`src/rtl/set_cmd_dispatch.sv`:
```
// Command FIFO and job sequencer in front of the set-counter stage: queues
// commands, issues one job at a time, and returns one tagged result per job.
module set_cmd_dispatch #(
  parameter int DEPTH   = 4,
  parameter int TIMEOUT = 100
) (
  input  logic                     clk,
  input  logic                     rst,
  input  logic                     cmd_valid,
  output logic                     cmd_ready,
  input  logic [23:0]              cmd_central,
  input  logic [11:0]              cmd_radius,
  input  logic [1:0]               cmd_mode,
  input  logic [3:0]               cmd_tag,
  output logic                     set_en,
  output logic [23:0]              set_central,
  output logic [11:0]              set_radius,
  output logic [1:0]               set_mode,
  input  logic                     set_busy,
  input  logic                     set_valid,
  input  logic [7:0]               set_candidate,
  output logic                     res_valid,
  input  logic                     res_ready,
  output logic [3:0]               res_tag,
  output logic [7:0]               res_count,
  output logic                     res_err,
  output logic [$clog2(DEPTH):0]   fifo_level
);

  localparam int AW = $clog2(DEPTH);
  localparam int LW = AW + 1;
  localparam int EW = 24 + 12 + 2 + 4;

  typedef enum logic [1:0] {S_IDLE, S_ISSUE, S_WAIT, S_RESP} state_t;

  state_t          r_state;
  state_t          w_next;
  logic [EW-1:0]   r_mem [DEPTH];
  logic [AW-1:0]   r_wr_ptr;
  logic [AW-1:0]   r_rd_ptr;
  logic [LW-1:0]   r_level;
  logic [7:0]      r_tmo;
  logic [3:0]      r_tag;
  logic [23:0]     r_set_central;
  logic [11:0]     r_set_radius;
  logic [1:0]      r_set_mode;
  logic            r_res_valid;
  logic [3:0]      r_res_tag;
  logic [7:0]      r_res_count;
  logic            r_res_err;

  logic            w_cmd_ready;
  logic            w_push;
  logic            w_pop;
  logic            w_tmo_hit;
  logic [EW-1:0]   w_head;

  // cmd_ready depends only on registered occupancy and rst, never on cmd_valid
  assign w_cmd_ready = (r_level < LW'(DEPTH)) && !rst;
  assign w_push      = cmd_valid && w_cmd_ready;
  assign w_head      = r_mem[r_rd_ptr];
  // r_tmo counts completed WAIT cycles; this is the cycle it would reach TIMEOUT
  assign w_tmo_hit   = (r_tmo == 8'(TIMEOUT - 1));

  always_comb begin
    w_next = r_state;
    w_pop  = 1'b0;
    case (r_state)
      S_IDLE: begin
        if ((r_level != '0) && !set_busy && !r_res_valid) begin
          w_pop  = 1'b1;
          w_next = S_ISSUE;
        end
      end
      S_ISSUE: w_next = S_WAIT;
      S_WAIT: begin
        if (set_valid || w_tmo_hit) begin
          w_next = S_RESP;
        end
      end
      S_RESP:  w_next = S_IDLE;
      default: w_next = S_IDLE;
    endcase
  end

  always_ff @(posedge clk) begin
    if (rst) begin
      r_state <= S_IDLE;
    end else begin
      r_state <= w_next;
    end
  end

  // FIFO storage and pointers
  always_ff @(posedge clk) begin
    if (w_push) begin
      r_mem[r_wr_ptr] <= {cmd_central, cmd_radius, cmd_mode, cmd_tag};
    end
  end

  always_ff @(posedge clk) begin
    if (rst) begin
      r_wr_ptr <= '0;
      r_rd_ptr <= '0;
      r_level  <= '0;
    end else begin
      if (w_push) r_wr_ptr <= r_wr_ptr + AW'(1);
      if (w_pop)  r_rd_ptr <= r_rd_ptr + AW'(1);
      case ({w_push, w_pop})
        2'b10:   r_level <= r_level + LW'(1);
        2'b01:   r_level <= r_level - LW'(1);
        default: r_level <= r_level;
      endcase
    end
  end

  // Job issue, wait/timeout and result holding
  always_ff @(posedge clk) begin
    if (rst) begin
      r_set_central <= '0;
      r_set_radius  <= '0;
      r_set_mode    <= '0;
      r_tag         <= '0;
      r_tmo         <= '0;
      r_res_valid   <= 1'b0;
      r_res_tag     <= '0;
      r_res_count   <= '0;
      r_res_err     <= 1'b0;
    end else begin
      if (w_pop) begin
        r_set_central <= w_head[41:18];
        r_set_radius  <= w_head[17:6];
        r_set_mode    <= w_head[5:4];
        r_tag         <= w_head[3:0];
      end
      if (r_state == S_ISSUE) begin
        r_tmo <= '0;
      end else if (r_state == S_WAIT) begin
        r_tmo <= r_tmo + 8'd1;
      end
      // set_valid takes priority over a coincident timeout
      if (r_state == S_WAIT) begin
        if (set_valid) begin
          r_res_count <= set_candidate;
          r_res_err   <= 1'b0;
        end else if (w_tmo_hit) begin
          r_res_count <= 8'hFF;
          r_res_err   <= 1'b1;
        end
      end
      if (r_state == S_RESP) begin
        r_res_valid <= 1'b1;
        r_res_tag   <= r_tag;
      end else if (r_res_valid && res_ready) begin
        r_res_valid <= 1'b0;
      end
    end
  end

  assign cmd_ready   = w_cmd_ready;
  assign set_en      = (r_state == S_ISSUE);
  assign set_central = r_set_central;
  assign set_radius  = r_set_radius;
  assign set_mode    = r_set_mode;
  assign res_valid   = r_res_valid;
  assign res_tag     = r_res_tag;
  assign res_count   = r_res_count;
  assign res_err     = r_res_err;
  assign fifo_level  = r_level;

endmodule
```
`config.mk`:
```
export PLATFORM = ihp-sg13g2
export DESIGN_NAME = set_cmd_dispatch
export DESIGN_NICKNAME = d
export VERILOG_FILES = /design/src/rtl/set_cmd_dispatch.sv
export SDC_FILE = /design/constraint.sdc
export NUM_CORES = 1
export LEC_CHECK = 0
export BUFFER_PORTS_ARGS = -buffer_cell sg13g2_buf_4
export CAP_MARGIN = 40
export CORE_MARGIN = 18
export CORE_UTILIZATION = 40
export CTS_CLUSTER_SIZE = 8
export DETAILED_ROUTE_END_ITERATION = 10
export GPL_TIMING_DRIVEN = 0
export PLACE_DENSITY = 0.69
export SYNTH_ARGS = -nofsm -noshare
export SYNTH_HDL_FRONTEND = slang
export SYNTH_SLANG_ARGS = --single-unit
```
`constraint.sdc`:
```
create_clock -name clk -period 1.77 [get_ports clk]
set_input_delay 0.0885 -clock clk [delete_from_list [all_inputs] [get_ports clk]]
set_output_delay 0.0885 -clock clk [all_outputs]
set_load 0.02 [all_outputs]
```
# After elaboration in Yosys (flattened, before gate mapping)
# Memories as Yosys holds them, arrays and structs flattened. A register that Yosys moved wholly into a read port is not among the register bits.
# Cells that the tools add are included.
# word_totals
reg_bits	31
ramBits	168
mem_count	1
# memory_table
name	depth	width	read_ports	rd_ports_with_merged_regs	write_ports	line	rtl
r_mem	4	42	1	1	1	38	logic [EW-1:0] r_mem [DEPTH];
# classes
n_addsub	5
magnitude_cmp	1
eq_ne	8
mux	14
reduce_logical	17
# ops
operator	count
$mux 8	2
$add 8x1->8 const B	1
$eq 8x7->1 const B	1
$mux 1	8
$pmux 2 s4	1
$eq 2x2->1 const B	3
$pmux 3 s2	1
$reduce_bool 2->1	3
$logic_and 1x1->1	5
$add 2x1->2 const B	2
$eq 2x1->1 const B	2
$mux 2	2
$ne 2x2->1 const B	2
$reduce_and 2->1	2
$add 3x1->3 const B	1
$logic_not 1->1	3
$lt 3x3->1 const B	1
$reduce_bool 3->1	1
$sub 3x1->3 const B	1
$logic_not 2->1	1
$reduce_or 2->1	1
$logic_or 1x1->1	1

# Longest topological paths before layout
# Gate-level depths: netlist (run 1).
# depth
depth_word	7
depth_mapped	7
depth_no_buf	4

# Least setup slack after synthesis (run 1)
# No wires, ideal clock.
# synth_path
path_kind	register -> register
from	register r_level[2] (netlist: fifo_level[2])
to	memory r_mem[1][10] (netlist name)
t_arrival_ns	0.907
path_slack_ns	0.741
stages_incl_launch_ff	8
path_buffers	3
path_cell_list	dfrbpq_1 buf_4 inv_2 nand3_1 nor2_1 buf_4 buf_8 mux2_1
# synth_between
elab_chain_len	5
# synth_lines
element	line	rtl
from (decl)	41	logic [LW-1:0] r_level;
from (signal assigned)	110	2'b10: r_level <= r_level + LW'(1);
from (signal assigned)	111	2'b01: r_level <= r_level - LW'(1);
from (signal assigned)	112	default: r_level <= r_level;
$lt 3x3->1	59	assign w_cmd_ready = (r_level < LW'(DEPTH)) && !rst;
$logic_and 1x1->1	59	
$logic_and 1x1->1	60	assign w_push = cmd_valid && w_cmd_ready;
$mux 1	96	if (w_push) begin
$mux 1 (implied by the code)	97	r_mem[r_wr_ptr] <= {cmd_central, cmd_radius, cmd_mode, cmd_tag};
to (decl)	38	
# Every way passes these cells.

# Worst setup path after layout (run 1)
# layout_path
from	register r_state[1]
to	register r_set_radius[11] (netlist: set_radius[11]), read port of r_mem
# layout_between
elab_chain_len	2
# layout_lines
element	line	rtl
from (decl)	36	state_t r_state;
from (signal assigned)	90	r_state <= w_next;
$logic_not 2->1	68	case (r_state)
$mux 1	68	
to (decl)	45	logic [11:0] r_set_radius;
# Every way passes these cells.
# A chain may end at the register's enable or synchronous reset.

==> results of run 1 <==
sequential cells by signal (all words and copies together), names as in the netlist, 3 cells and up:
name / cells
r_tmo: 8
r_mem: 168
fifo_level: 3
res_tag: 4
res_count: 8
set_central: 24
r_tag: 4
set_radius: 12
synth_stat cells (all sizes together):
| cell type | n |
|---|---|
| buf | 60 |
| nand3b | 11 |
| or3 | 1 |
| a21oi | 57 |
| xnor2 | 8 |
| dfrbpq | 241 |
| a221oi | 1 |
| or2 | 1 |
| nor3 | 24 |
| nand4 | 2 |
| nor2b | 5 |
| o21ai | 11 |
| nor4 | 4 |
| mux2 | 169 |
| nand2 | 93 |
| tiehi | 1 |
| nand3 | 8 |
| and3 | 1 |
| mux4 | 42 |
| nor2 | 19 |
| nand2b | 9 |
| xor2 | 2 |
| inv | 8 |
| a21o | 2 |
stage by stage:
stage / std cells / power (W) / hold WS (ns) / instance area (µm²)
finish: 1268 / 0.0156 / 0.0309 / 26200
global route: 1268 / 0.0160 / 0.0100 / 26200
CTS: 1266 / 0.0156 / 0.00863 / 26200
detailed placement: 1179 / 0.0109 / 0.284 / 23800
global placement: 1130 / 0.0108 / 0.285 / 23400
floorplan: 1020 / 0.0103 / 0.214 / 21800
worst paths after layout:
check / endpoint / slack [ns] / depth (start not counted)
hold / removal: set_central[10] / 0.03 / 3
setup / recovery: set_radius[11] / 0.18 / 9
hold reg to reg: res_err / 0.29 / 2
setup reg to reg: set_radius[11] / 0.18 / 9
cells by family after synthesis:
logic type,after synthesis,share of synthesized area [%]
XOR/XNOR,10,0.723
AO/OA/AOI/OAI,71,3.70
other,1,0.0361
AND/OR/NAND/NOR,178,8.25
multiplexers,211,23.2
buffers and inverters,68,5.28
flip-flops,241,58.8
power breakdown:
group,switching (W),internal (W)
combinational,0.000776,0.00120
clock,0.00160,0.00308
sequential,0.000316,0.00858
total,0.00269,0.0129
routing by layer:
layer	part of all wire, %	GRT usage [%]	up-vias
Metal5	0	0	-
Metal4	0.35	0	0
Metal3	44	11.1	42
Metal2	56	17.9	3042
Metal1	-	-	3764
area by class of cell:
class	count	share of cell area, %
clock inverters	1	0.0207
repair buffers	205	10.3
flip-flops and latches	241	45.0
inverters	8	0.173
plain buffers	60	3.87
tie cells	241	6.67
multi-input cells	470	27.5
clock buffers	42	6.52
timing repair:
item,CTS,global route
hold buffers,44,0
hold endpoints to repair,165,0
resized for setup,0,2
setup buffers,0,2
endpoints found under the setup margin,0,33
worst register-to-register path, stage delays in order, from the launching register on:
cell and delay [ns]:
sg13g2_dfrbpq_1 0.20, sg13g2_buf_16 0.09, sg13g2_buf_1 0.13, sg13g2_nor4_2 0.22, sg13g2_nor2b_2 0.18, sg13g2_buf_8 0.12, sg13g2_buf_16 0.09, sg13g2_buf_1 0.26
sg13g2_nand2_2 0.11, sg13g2_a21oi_2 0.07
==> results.env, run 1 <==
CRIT_PATH_MAX_INCR_DELAY_NS=0.26
ROUTED_WIRE_LENGTH_PER_INSTANCE_UM=28.5
FIN_UTIL_PCT=52.6
FIRSTDRTPASSITERS=4
CRITICAL_PATH_REQUIRED_NS=1.93
STATUS='complete, no violations'
MOST-COMMON-LAYOUT-CELLS='sg13g2_dfrbpq_1 (241), sg13g2_tiehi (241), sg13g2_mux2_1 (169)'
GRT_MAX_DEGREE=9
IO_BUFFER_COUNT=110
YOSYSWARNINGS=1
DPL.HPWL_UM=26900
SYN-CELL-AREA_UM2=20100
TIMING.SLEW.HEADROOM_PCT=81.5
CLOCK-ROOT-BUFFER='sg13g2_buf_8'
CRIT_PATH_END_KIND='flop'
CRITICAL_PATH.STARTPOINT='r_state[1]'
DR_WL_METAL4_UM=128
SEQ_TOTAL_AREA_YOSYS_PCT=58.8
TIMING_MAX_TRANSITION_VIOLATIONS_FINAL=0
CLKTRANSATPATHREGS_NS=0.03
DETAIL_ROUTE.ITER0.VIOLATIONS=227
NNETSFINAL=1323
PATH_MAX_FANOUT=8
CPMAXSTAGEDELAYCELL='sg13g2_buf_1'
DESIGN.CORE.AREA_UM2=49900
SYN_AVG_CELL_AREA_UM2=25.8
CP_TOP_FAMILY='buffers and inverters'
NUMCTSBUFFERS=40
REG2REG_FROM='r_state[1]'
GRT_PASS1_WL_UM=55300
TRITONCTS_CLOCK_TREE='done'
NUM_ANTENNA_CELLS=0
REPORT.FINAL.HOLD_VIOL_COUNT=0
DIE_H_UM=260
CELLPOWERDENSITY_nW_PER_UM2=593
DRIVE_GT1_SHARE_PCT=20.3
POST-PLACE-WS_NS=0.0169
POSTROUTEANTENNANETS=0
WORSTPATHARRIVAL_NS=1.75
YOSYSTOPAREACELL='sg13g2_dfrbpq_1'
DIEWIDTH_UM=260
SETUP_WS_NS=0.182
MAXCAPVIOLCOUNT=0
POSTROUTEWIRELENGTH_UM=36200
MAX_FREQ_MHz=630
DRCVIOLATIONCOUNT=0
SETUP_TOTAL_NEGATIVE_SLACK_NS=0
AREA_OF_ALL_SEQUENTIAL_STANDARD_CELLS_UM2=11800
CTS-ROOT-TO-SINK-BUFFERS=3
SETUP.WORST_PATH.START_CLASS='flop'
AREA.GROWTH.SYNTH_TO_FINAL_PCT=30.6
VIAS=6848
DR_WL_METAL3_UM=15800
CRITICAL_PATH_BUF_INV_COUNT=5
FLOORPLAN.TAPCELLS=0
SYNTH_LARGEST_TYPE_AREA_FRACTION_PCT=58.8
TIGHTESTPINTRANSITION_NS=0.465
LEAKAGE_nW=1680
CLOCK_SINK_COUNT=241
BOUNDARY_PIN_COUNT=113
GRT_ANTENNA_BEFORE_REPAIR=0
FLOORPLAN.INITIALDENSITY_PCT=40.3
RSZ0062_AT_GRT='false'
CRITICAL_PATH_CLASS='flop to flop'
NFILLCELLS=2643
H-TREE-DEPTH=3
DIE_AREA_UM2=67600
STD_CELL_ROWS=59
TIMING.CLOCK.SKEW_NS=0.00716
ORIGIN_OF_THE_WORST_MIN_DELAY_PATH='rst'
FINALWEIGHTEDCONGESTION=0.493
AREA_OF_COMBINATIONAL_CELLS_WITH_MULTIPLE_INPUTS_UM2=7210
VIAS_IN_THE_FIRST_GLOBAL_ROUTE=7504
SYNTH_SEQ_CELLS=241
FINALCRITICALPERIOD_NS=1.59
CRIT_PATH_CELL_TRACE='buf_16 > buf_1 > nor4_2 > nor2b_2 > buf_8 > buf_16 > buf_1 > nand2_2 > a21oi_2'
GRT.TOTAL_USAGE_PCT=7.05
FINAL_MIN_PERIOD_OVER_CLOCK_PERIOD_PCT=89.7
FINALSETUPVIOLCOUNT=0
GRT.OVERFLOW.TOTAL=0
VIA_PER_INST=5.40
HP-CLASS='primary input to flop'
SYNTHTOPCELLSBYAREA='sg13g2_dfrbpq_1 (59%), sg13g2_mux2_1 (15%), sg13g2_mux4_1 (8.0%), sg13g2_buf_8 (2.2%), sg13g2_nand2_2 (2.2%)'
DRV_FANOUT=0
VDD.IR_DROP.WORST_mV=13.4
DETAIL_ROUTE.WIRELENGTH.METAL2_UM=20200
CLOCK_LATENCY_NS=0.29
SYNTHDISTINCTLIBCELLS=35
SYNTHCELLS=780
(Power assumes the default switching activity.)
==> run 2, diff against run 1 <==
--- a/config.mk
+++ b/config.mk
@@ -12,7 +12,7 @@
 export CTS_CLUSTER_SIZE = 8
 export DETAILED_ROUTE_END_ITERATION = 10
 export GPL_TIMING_DRIVEN = 0
-export PLACE_DENSITY = 0.69
+export PLACE_DENSITY = 0.71
 export SYNTH_ARGS = -nofsm -noshare
 export SYNTH_HDL_FRONTEND = slang
 export SYNTH_SLANG_ARGS = --single-unit
==> constraint.sdc (replaced) <==
create_clock -name clk -period 1.4 [get_ports clk]
set_input_delay 0.07 -clock clk [delete_from_list [all_inputs] [get_ports clk]]
set_output_delay 0.07 -clock clk [all_outputs]
set_load 0.05 [all_outputs]
==> results.env, run 2 (same netlist as run 1, synthesis figures left out) <==
STATUS='complete, no violations'  # unchanged
CRITICAL_PATH_BUF_INV_COUNT=6  # was 5
H-TREE-DEPTH=3  # unchanged
NFILLCELLS=2564  # was 2643
CRITICAL_PATH_CLASS='flop to flop'  # unchanged
MAX_FREQ_MHz=758  # was 630 MHz
CRITICAL_PATH_REQUIRED_NS=1.56  # was 1.93 ns
IO_BUFFER_COUNT=110  # unchanged
FINALWEIGHTEDCONGESTION=0.492  # was 0.493
TIMING_MAX_TRANSITION_VIOLATIONS_FINAL=0  # unchanged
PATH_MAX_FANOUT=8  # unchanged
POSTROUTEWIRELENGTH_UM=36300  # was 36200 µm
FINISH.CELL_COUNT_WITHOUT_FILLERS=1273  # was 1268
MOST-COMMON-LAYOUT-CELLS='sg13g2_tiehi (241), sg13g2_dfrbpq_1 (240), sg13g2_mux2_1 (169)'  # was sg13g2_dfrbpq_1 (241), sg13g2_tiehi (241), sg13g2_mux2_1 (169)
DRIVE_GT1_SHARE_PCT=22.9  # was 20.3%
ROUTED_WIRE_LENGTH_PER_INSTANCE_UM=28.5  # about the same
LARGEST_REG_FLOPS=168  # unchanged
VIAS_IN_THE_FIRST_GLOBAL_ROUTE=7621  # was 7504
WORSTPATHARRIVAL_NS=1.48  # was 1.75 ns
DIEWIDTH_UM=260  # unchanged
CLKTRANSATPATHREGS_NS=0.02  # was 0.03 ns
DR_WL_METAL4_UM=422  # was 128 µm
DESIGN.CORE.AREA_UM2=49900  # unchanged
DPL.HPWL_UM=27000  # was 26900 µm
GRT.OVERFLOW.TOTAL=0  # unchanged
NUM_ANTENNA_CELLS=0  # unchanged
CRIT_TOP_CELL='sg13g2_buf_8'
CRIT_PATH_CELL_TRACE='buf_16 > buf_4 > nor4_2 > nand2b_1 > buf_8 > buf_8 > buf_4 > buf_8 > nand2_1 > a21oi_2'  # was buf_16 > buf_1 > nor4_2 > nor2b_2 > buf_8 > buf_16 > buf_1 > nand2_2 > a21oi_2
FINAL_MIN_PERIOD_OVER_CLOCK_PERIOD_PCT=94.2  # was 89.7%
DIE_AREA_UM2=67600  # unchanged
DRV_FANOUT=0  # unchanged
POSTROUTEANTENNANETS=0  # unchanged
CLOCK-ROOT-BUFFER='sg13g2_buf_8'  # unchanged
CP_TOP_FAMILY='buffers and inverters'  # unchanged
FLOORPLAN.TAPCELLS=0  # unchanged
RSZ0062_AT_GRT='false'  # unchanged
NNETSFINAL=1328  # was 1323
DP_CELLS=1179  # unchanged
CRIT_PATH_MAX_INCR_DELAY_NS=0.22  # was 0.26 ns
STD_CELL_ROWS=59  # unchanged
CLOCK_LATENCY_NS=0.29  # about the same
GRT_ANTENNA_BEFORE_REPAIR=0  # unchanged
BOUNDARY_PIN_COUNT=113  # unchanged
POST-PLACE-WS_NS=-0.322  # was 0.0169 ns
TRITONCTS_CLOCK_TREE='done'  # unchanged
DR_WL_METAL3_UM=16200  # was 15800 µm
FINALSETUPVIOLCOUNT=0  # unchanged
HP-CLASS='primary input to flop'  # unchanged
FINALCRITICALPERIOD_NS=1.32  # was 1.59 ns
CLOCK_SINK_COUNT=241  # unchanged
FIRSTDRTPASSITERS=5  # was 4
VIAS=6966  # was 6848
DRCVIOLATIONCOUNT=0  # unchanged
VIA_PER_INST=5.47  # was 5.40
AREA.GROWTH.SYNTH_TO_FINAL_PCT=32.0  # was 30.6%
REPORT.FINAL.HOLD_VIOL_COUNT=0  # unchanged
TIMING.CLOCK.SKEW_NS=0.00892  # was 0.00716 ns
CPMAXSTAGEDELAYCELL='sg13g2_nor4_2'  # was sg13g2_buf_1
TIGHTESTPINTRANSITION_NS=0.303  # was 0.465 ns
TIMING.SLEW.HEADROOM_PCT=87.9  # was 81.5%
GRT_MAX_DEGREE=9  # unchanged
GRT_PASS1_WL_UM=55600  # was 55300 µm
FLOORPLAN.INITIALDENSITY_PCT=40.3  # unchanged
CTS-ROOT-TO-SINK-BUFFERS=3  # unchanged
REGISTERS.TOP_BY_FF_COUNT='r_mem'  # unchanged
MOSTFREQUENTLAYOUTCELL='sg13g2_tiehi'
GRT.TOTAL_USAGE_PCT=7.06  # was 7.05%
MAXCAPVIOLCOUNT=0  # unchanged
CELLPOWERDENSITY_nW_PER_UM2=750  # was 593 nW/µm²
LEAKAGE_nW=1680  # about the same
VDD.IR_DROP.WORST_mV=10.2  # was 13.4 mV
CRIT_PATH_END_KIND='flop'  # unchanged
SETUP.WORST_PATH.START_CLASS='flop'  # unchanged
SETUP_WS_NS=0.0809  # was 0.182 ns
NUMCTSBUFFERS=40  # unchanged
DETAIL_ROUTE.WIRELENGTH.METAL2_UM=19700  # was 20200 µm
DETAIL_ROUTE.ITER0.VIOLATIONS=242  # was 227
DIE_H_UM=260  # unchanged
[run 2: cell types whose count changed in the layout (fill, tap and decap cells not counted), sizes merged]
cell         change
dlygate4sd3      +1
buf              +4
[run 2: cell type report]
class / instances / area (µm²) / area share (%)
plain buffers: 60 / 1020 / 3.83
flip-flops and latches: 241 / 11800 / 44.5
clock inverters: 1 / 5.44 / 0.0205
inverters: 8 / 45.4 / 0.171
multi-input cells: 470 / 7230 / 27.3
clock buffers: 42 / 1710 / 6.45
tie cells: 241 / 1750 / 6.60
repair buffers: 210 / 2950 / 11.1
[run 2: repair_timing]
action	CTS	global route
hold endpoints to repair	174	0
hold buffers	45	0
setup buffers	2	4
endpoints found under the setup margin	149	81
pin swaps	2	1
resized for setup	35	25
[run 2: worst paths after layout]
kind | from | to | slack, ns | cells after the start
worst max-delay path | r_state[1] | set_central[12] | 0.08 | 10
worst min-delay path | set_busy | r_state[0] | 0.04 | 4
worst max register to register | r_state[1] | set_central[12] | 0.08 | 10
worst min register to register | res_err | res_err | 0.29 | 2
[run 2: tightest hold or removal path, cell delays in order]
cell,delay (ns)
sg13g2_buf_4,0.07
sg13g2_nor3_1,0.04
sg13g2_o21ai_1,0.08
sg13g2_a21oi_1,0.03
[run 2: metal layers]
metal / vias up / track usage [%] / share of wire, %
Metal2: 3143 / 17.5 / 54
Metal1: 3769 / - / -
Metal3: 52 / 11.4 / 45
Metal5: - / 0 / 0.019
Metal4: 2 / 0 / 1.2
[run 2: through the flow]
step | utilization [%] | TNS [ns] | power (W) | instance area (µm²) | hold WS (ns)
3_3_place_gp | 47.0 | 0 | 0.0138 | 23400 | 0.276
4_1_cts | 52.8 | 0 | 0.0199 | 26300 | 0.0148
2_1_floorplan | - | 0 | 0.0131 | 21800 | 0.196
3_5_place_dp | 47.7 | -21.45 | 0.0139 | 23800 | 0.276
6_report | 53.1 | 0 | 0.0199 | 26500 | 0.0400
5_1_grt | 53.1 | 0 | 0.0205 | 26500 | 0.00225
[run 2: report_power, final]
group | total (W) | switching [W] | internal, W
Combinational | 0.00273 | 0.00114 | 0.00159
Sequential | 0.0112 | 0.000398 | 0.0108
Clock | 0.00592 | 0.00202 | 0.00389
==> run 3, diff against run 2 <==
--- a/config.mk
+++ b/config.mk
@@ -7,7 +7,6 @@
 export LEC_CHECK = 0
 export BUFFER_PORTS_ARGS = -buffer_cell sg13g2_buf_4
 export CAP_MARGIN = 40
-export CORE_MARGIN = 18
 export CORE_UTILIZATION = 40
 export CTS_CLUSTER_SIZE = 8
 export DETAILED_ROUTE_END_ITERATION = 10
==> results.env, run 3 (same netlist as run 1, synthesis figures left out) <==
NNETSFINAL=1330  # was 1328
TIMING.SLEW.HEADROOM_PCT=87.6  # was 87.9%
ORIGIN_OF_THE_WORST_MIN_DELAY_PATH='rst'  # was set_busy
LARGEST_REG_FLOPS=168  # unchanged
CTS-ROOT-TO-SINK-BUFFERS=3  # unchanged
CELLPOWERDENSITY_nW_PER_UM2=752  # was 750 nW/µm²
WORSTPATHARRIVAL_NS=1.52  # was 1.48 ns
TIMING_MAX_TRANSITION_VIOLATIONS_FINAL=0  # unchanged
FINAL_MIN_PERIOD_OVER_CLOCK_PERIOD_PCT=95.4  # was 94.2%
VDD.IR_DROP.WORST_mV=6.02  # was 10.2 mV
TRITONCTS_CLOCK_TREE='done'  # unchanged
FINALWEIGHTEDCONGESTION=0.474  # was 0.492
SETUP.WORST_PATH.START_CLASS='flop'  # unchanged
VIAS_IN_THE_FIRST_GLOBAL_ROUTE=7671  # was 7621
MAXCAPVIOLCOUNT=0  # unchanged
NUMCTSBUFFERS=40  # unchanged
FINALCRITICALPERIOD_NS=1.34  # was 1.32 ns
CLKTRANSATPATHREGS_NS=0.03  # was 0.02 ns
CLOCK-ROOT-BUFFER='sg13g2_buf_8'  # unchanged
DESIGN.CORE.AREA_UM2=49000  # was 49900 µm²
FIRSTDRTPASSITERS=4  # was 5
VIA_PER_INST=5.40  # was 5.47
BOUNDARY_PIN_COUNT=113  # unchanged
CLOCK_LATENCY_NS=0.30  # was 0.29 ns
FINAL_DESIGN_AREA_NO_FILL_UM2=26400  # was 26500 µm²
POWER.SWITCHING_FRACTION_PCT=17.9  # about the same
GRT.TOTAL_USAGE_PCT=7.19  # was 7.06%
H-TREE-DEPTH=3  # unchanged
INTERNAL_POWER_W=0.0163  # about the same
GRT.OVERFLOW.TOTAL=0  # unchanged
TIMING.CLOCK.SKEW_NS=0.00830  # was 0.00892 ns
DRIVE_GT1_SHARE_PCT=22.6  # was 22.9%
STD_CELL_ROWS=58  # was 59
CRITICAL_PATH_REQUIRED_NS=1.58  # was 1.56 ns
CRIT_TOP_CELL='sg13g2_buf_1'  # was sg13g2_buf_8
DIEWIDTH_UM=259  # was 260 µm
WORST_R2R_ENDPOINT='fifo_level[1]'  # was set_central[12]
CRIT_PATH_MAX_INCR_DELAY_NS=0.20  # was 0.22 ns
FF2FF_SETUP_SLACK_NS=0.06  # was 0.08 ns
PATH_MAX_FANOUT=8  # unchanged
DIE_AREA_UM2=67100  # was 67600 µm²
CPMAXSTAGEDELAYCELL='sg13g2_dfrbpq_1'  # was sg13g2_nor4_2
FLOORPLAN.TAPCELLS=0  # unchanged
POST-LAYOUT-TOTAL-POWER_W=0.0199  # about the same
COMBINATIONALPOWERSHARE_PCT=13.6  # was 13.7%
DRV_FANOUT=0  # unchanged
FINALSETUPVIOLCOUNT=0  # unchanged
REG2REG_DEPTH=12  # was 10
REG2REG_FROM='r_state[1]'  # unchanged
GRT_ANTENNA_BEFORE_REPAIR=0  # unchanged
CRIT_PATH_CELL_TRACE='buf_16 > buf_4 > nor4_2 > buf_1 > buf_1 > buf_1 > buf_1 > buf_1 > buf_1 > nor4_1 > a21oi_2 > mux2_1'  # was buf_16 > buf_4 > nor4_2 > nand2b_1 > buf_8 > buf_8 > buf_4 > buf_8 > nand2_1 > a21oi_2
NUM_ANTENNA_CELLS=0  # unchanged
CLOCK_SINK_COUNT=241  # unchanged
POSTROUTEWIRELENGTH_UM=36100  # was 36300 µm
VIAS=6884  # was 6966
NFILLCELLS=2520  # was 2564
REGISTERS.TOP_BY_FF_COUNT='r_mem'  # unchanged
AREA.GROWTH.SYNTH_TO_FINAL_PCT=31.6  # was 32.0%
CRIT_PATH_END_KIND='flop'  # unchanged
CLOCK_POWER_SHARE_PCT=29.9  # was 29.7%
LEAKAGE_nW=1630  # was 1680 nW
ROUTED_WIRE_LENGTH_PER_INSTANCE_UM=28.3  # was 28.5 µm
GRT_MAX_DEGREE=9  # unchanged
IO_BUFFER_COUNT=110  # unchanged
P_SEQ_SHARE_PCT=56.6  # was 56.5%
REPORT.FINAL.HOLD_VIOL_COUNT=0  # unchanged
MAX_FREQ_MHz=749  # was 758 MHz
POSTROUTEANTENNANETS=0  # unchanged
RSZ0062_AT_GRT='false'  # unchanged
DRCVIOLATIONCOUNT=0  # unchanged
TIMING.HOLD.WORST_ENDPOINT='set_central[7]'  # was r_state[0]
DPL_CELL_AREA_UM2=23800  # unchanged
HOLD-WORST-SLACK_NS=0.0238  # was 0.0400 ns
DIE_H_UM=259  # was 260 µm
FLOORPLAN.INITIALDENSITY_PCT=41.0  # was 40.3%
MOST-COMMON-LAYOUT-CELLS='sg13g2_dfrbpq_1 (241), sg13g2_tiehi (241), sg13g2_mux2_1 (169)'  # was sg13g2_tiehi (241), sg13g2_dfrbpq_1 (240), sg13g2_mux2_1 (169)
POWER_SWITCHING_W=0.00357  # was 0.00356 W
WORSTHOLDPATHCELLS=3  # was 4
DETAIL_ROUTE.ITER0.VIOLATIONS=197  # was 242
GRT_PASS1_WL_UM=55600  # about the same
HP-CLASS='primary input to flop'  # unchanged
TIGHTESTPINTRANSITION_NS=0.311  # was 0.303 ns
STATUS='complete, no violations'  # unchanged
DPL.HPWL_UM=27200  # was 27000 µm
CRITICAL_PATH_CLASS='flop to flop'  # unchanged
-- run 3: changes by cell type in the layout (fill, tap and decap cells not counted), sizes merged --
cell and change:
buf +2
-- run 3: layout make-up --
type	instances	area, µm²	share of cell area (%)
Timing Repair Buffer	212	2890	10.9
Clock inverter	1	5.44	0.0206
Sequential cell	241	11800	44.7
Multi-Input combinational cell	470	7220	27.3
Clock buffer	42	1710	6.46
Tie cell	241	1750	6.62
Inverter	8	45.4	0.172
Buffer	60	1020	3.84
-- run 3: metal layers --
layer / track usage, % / wire, µm
Metal5: 0 / 0
Metal4: 0 / 186
Metal3: 11.9 / 16400
Metal2: 17.4 / 19500
-- run 3: power groups by stage --
stage	combinational (W)	sequential [W]	clock, W
floorplan	0.00174	0.0114	0
CTS	0.00269	0.0112	0.00600
global route	0.00290	0.0113	0.00626
global placement	0.00246	0.0113	0
finish	0.00269	0.0112	0.00594
detailed placement	0.00256	0.0113	0
-- run 3: per-stage QoR --
| step | utilization [%] | std cells | TNS (ns) | setup WS [ns] |
|---|---|---|---|---|
| finish | 53.9 | 1275 | 0 | 0.0649 |
| floorplan | - | 1020 | 0 | 0.272 |
| CTS | 53.7 | 1275 | 0 | 0.00596 |
| detailed placement | 48.5 | 1179 | -20.69 | -0.277 |
| global route | 53.9 | 1275 | 0 | 0.00256 |
| global placement | 47.8 | 1130 | 0 | 0.239 |
-- run 3: worst max-delay path by stage --
| stage | start | cells after the start | slack [ns] | end |
|---|---|---|---|---|
| floorplan | fifo_level[2] | 7 | 0.27 | r_mem[1][10] |
| global placement | r_rd_ptr[0] | 5 | 0.24 | set_central[16] |
| detailed placement | r_state[1] | 10 | -0.28 | set_central[12] |
| CTS | r_state[1] | 9 | 0.006 | set_radius[5] |
| global route | fifo_level[2] | 8 | 0.003 | r_mem[2][30] |
| finish | r_state[1] | 12 | 0.06 | fifo_level[1] |
-- run 3: repair_timing --
item	4_1_cts	5_1_grt
resized for setup	32	16
pin swaps	2	0
setup buffers	8	0
hold endpoints to repair	172	0
setup endpoints to repair	164	72
hold buffers	45	0
-- run 3: worst max-delay path: cells and delay by family, from the launching register on --
kind | cells | cell delay, ns
muxes | 1 | 0.16
buffers and inverters | 8 | 0.62
and+or+nand+nor | 2 | 0.18
AOI/OAI and AO/OA | 1 | 0.06
DFF | 1 | 0.20
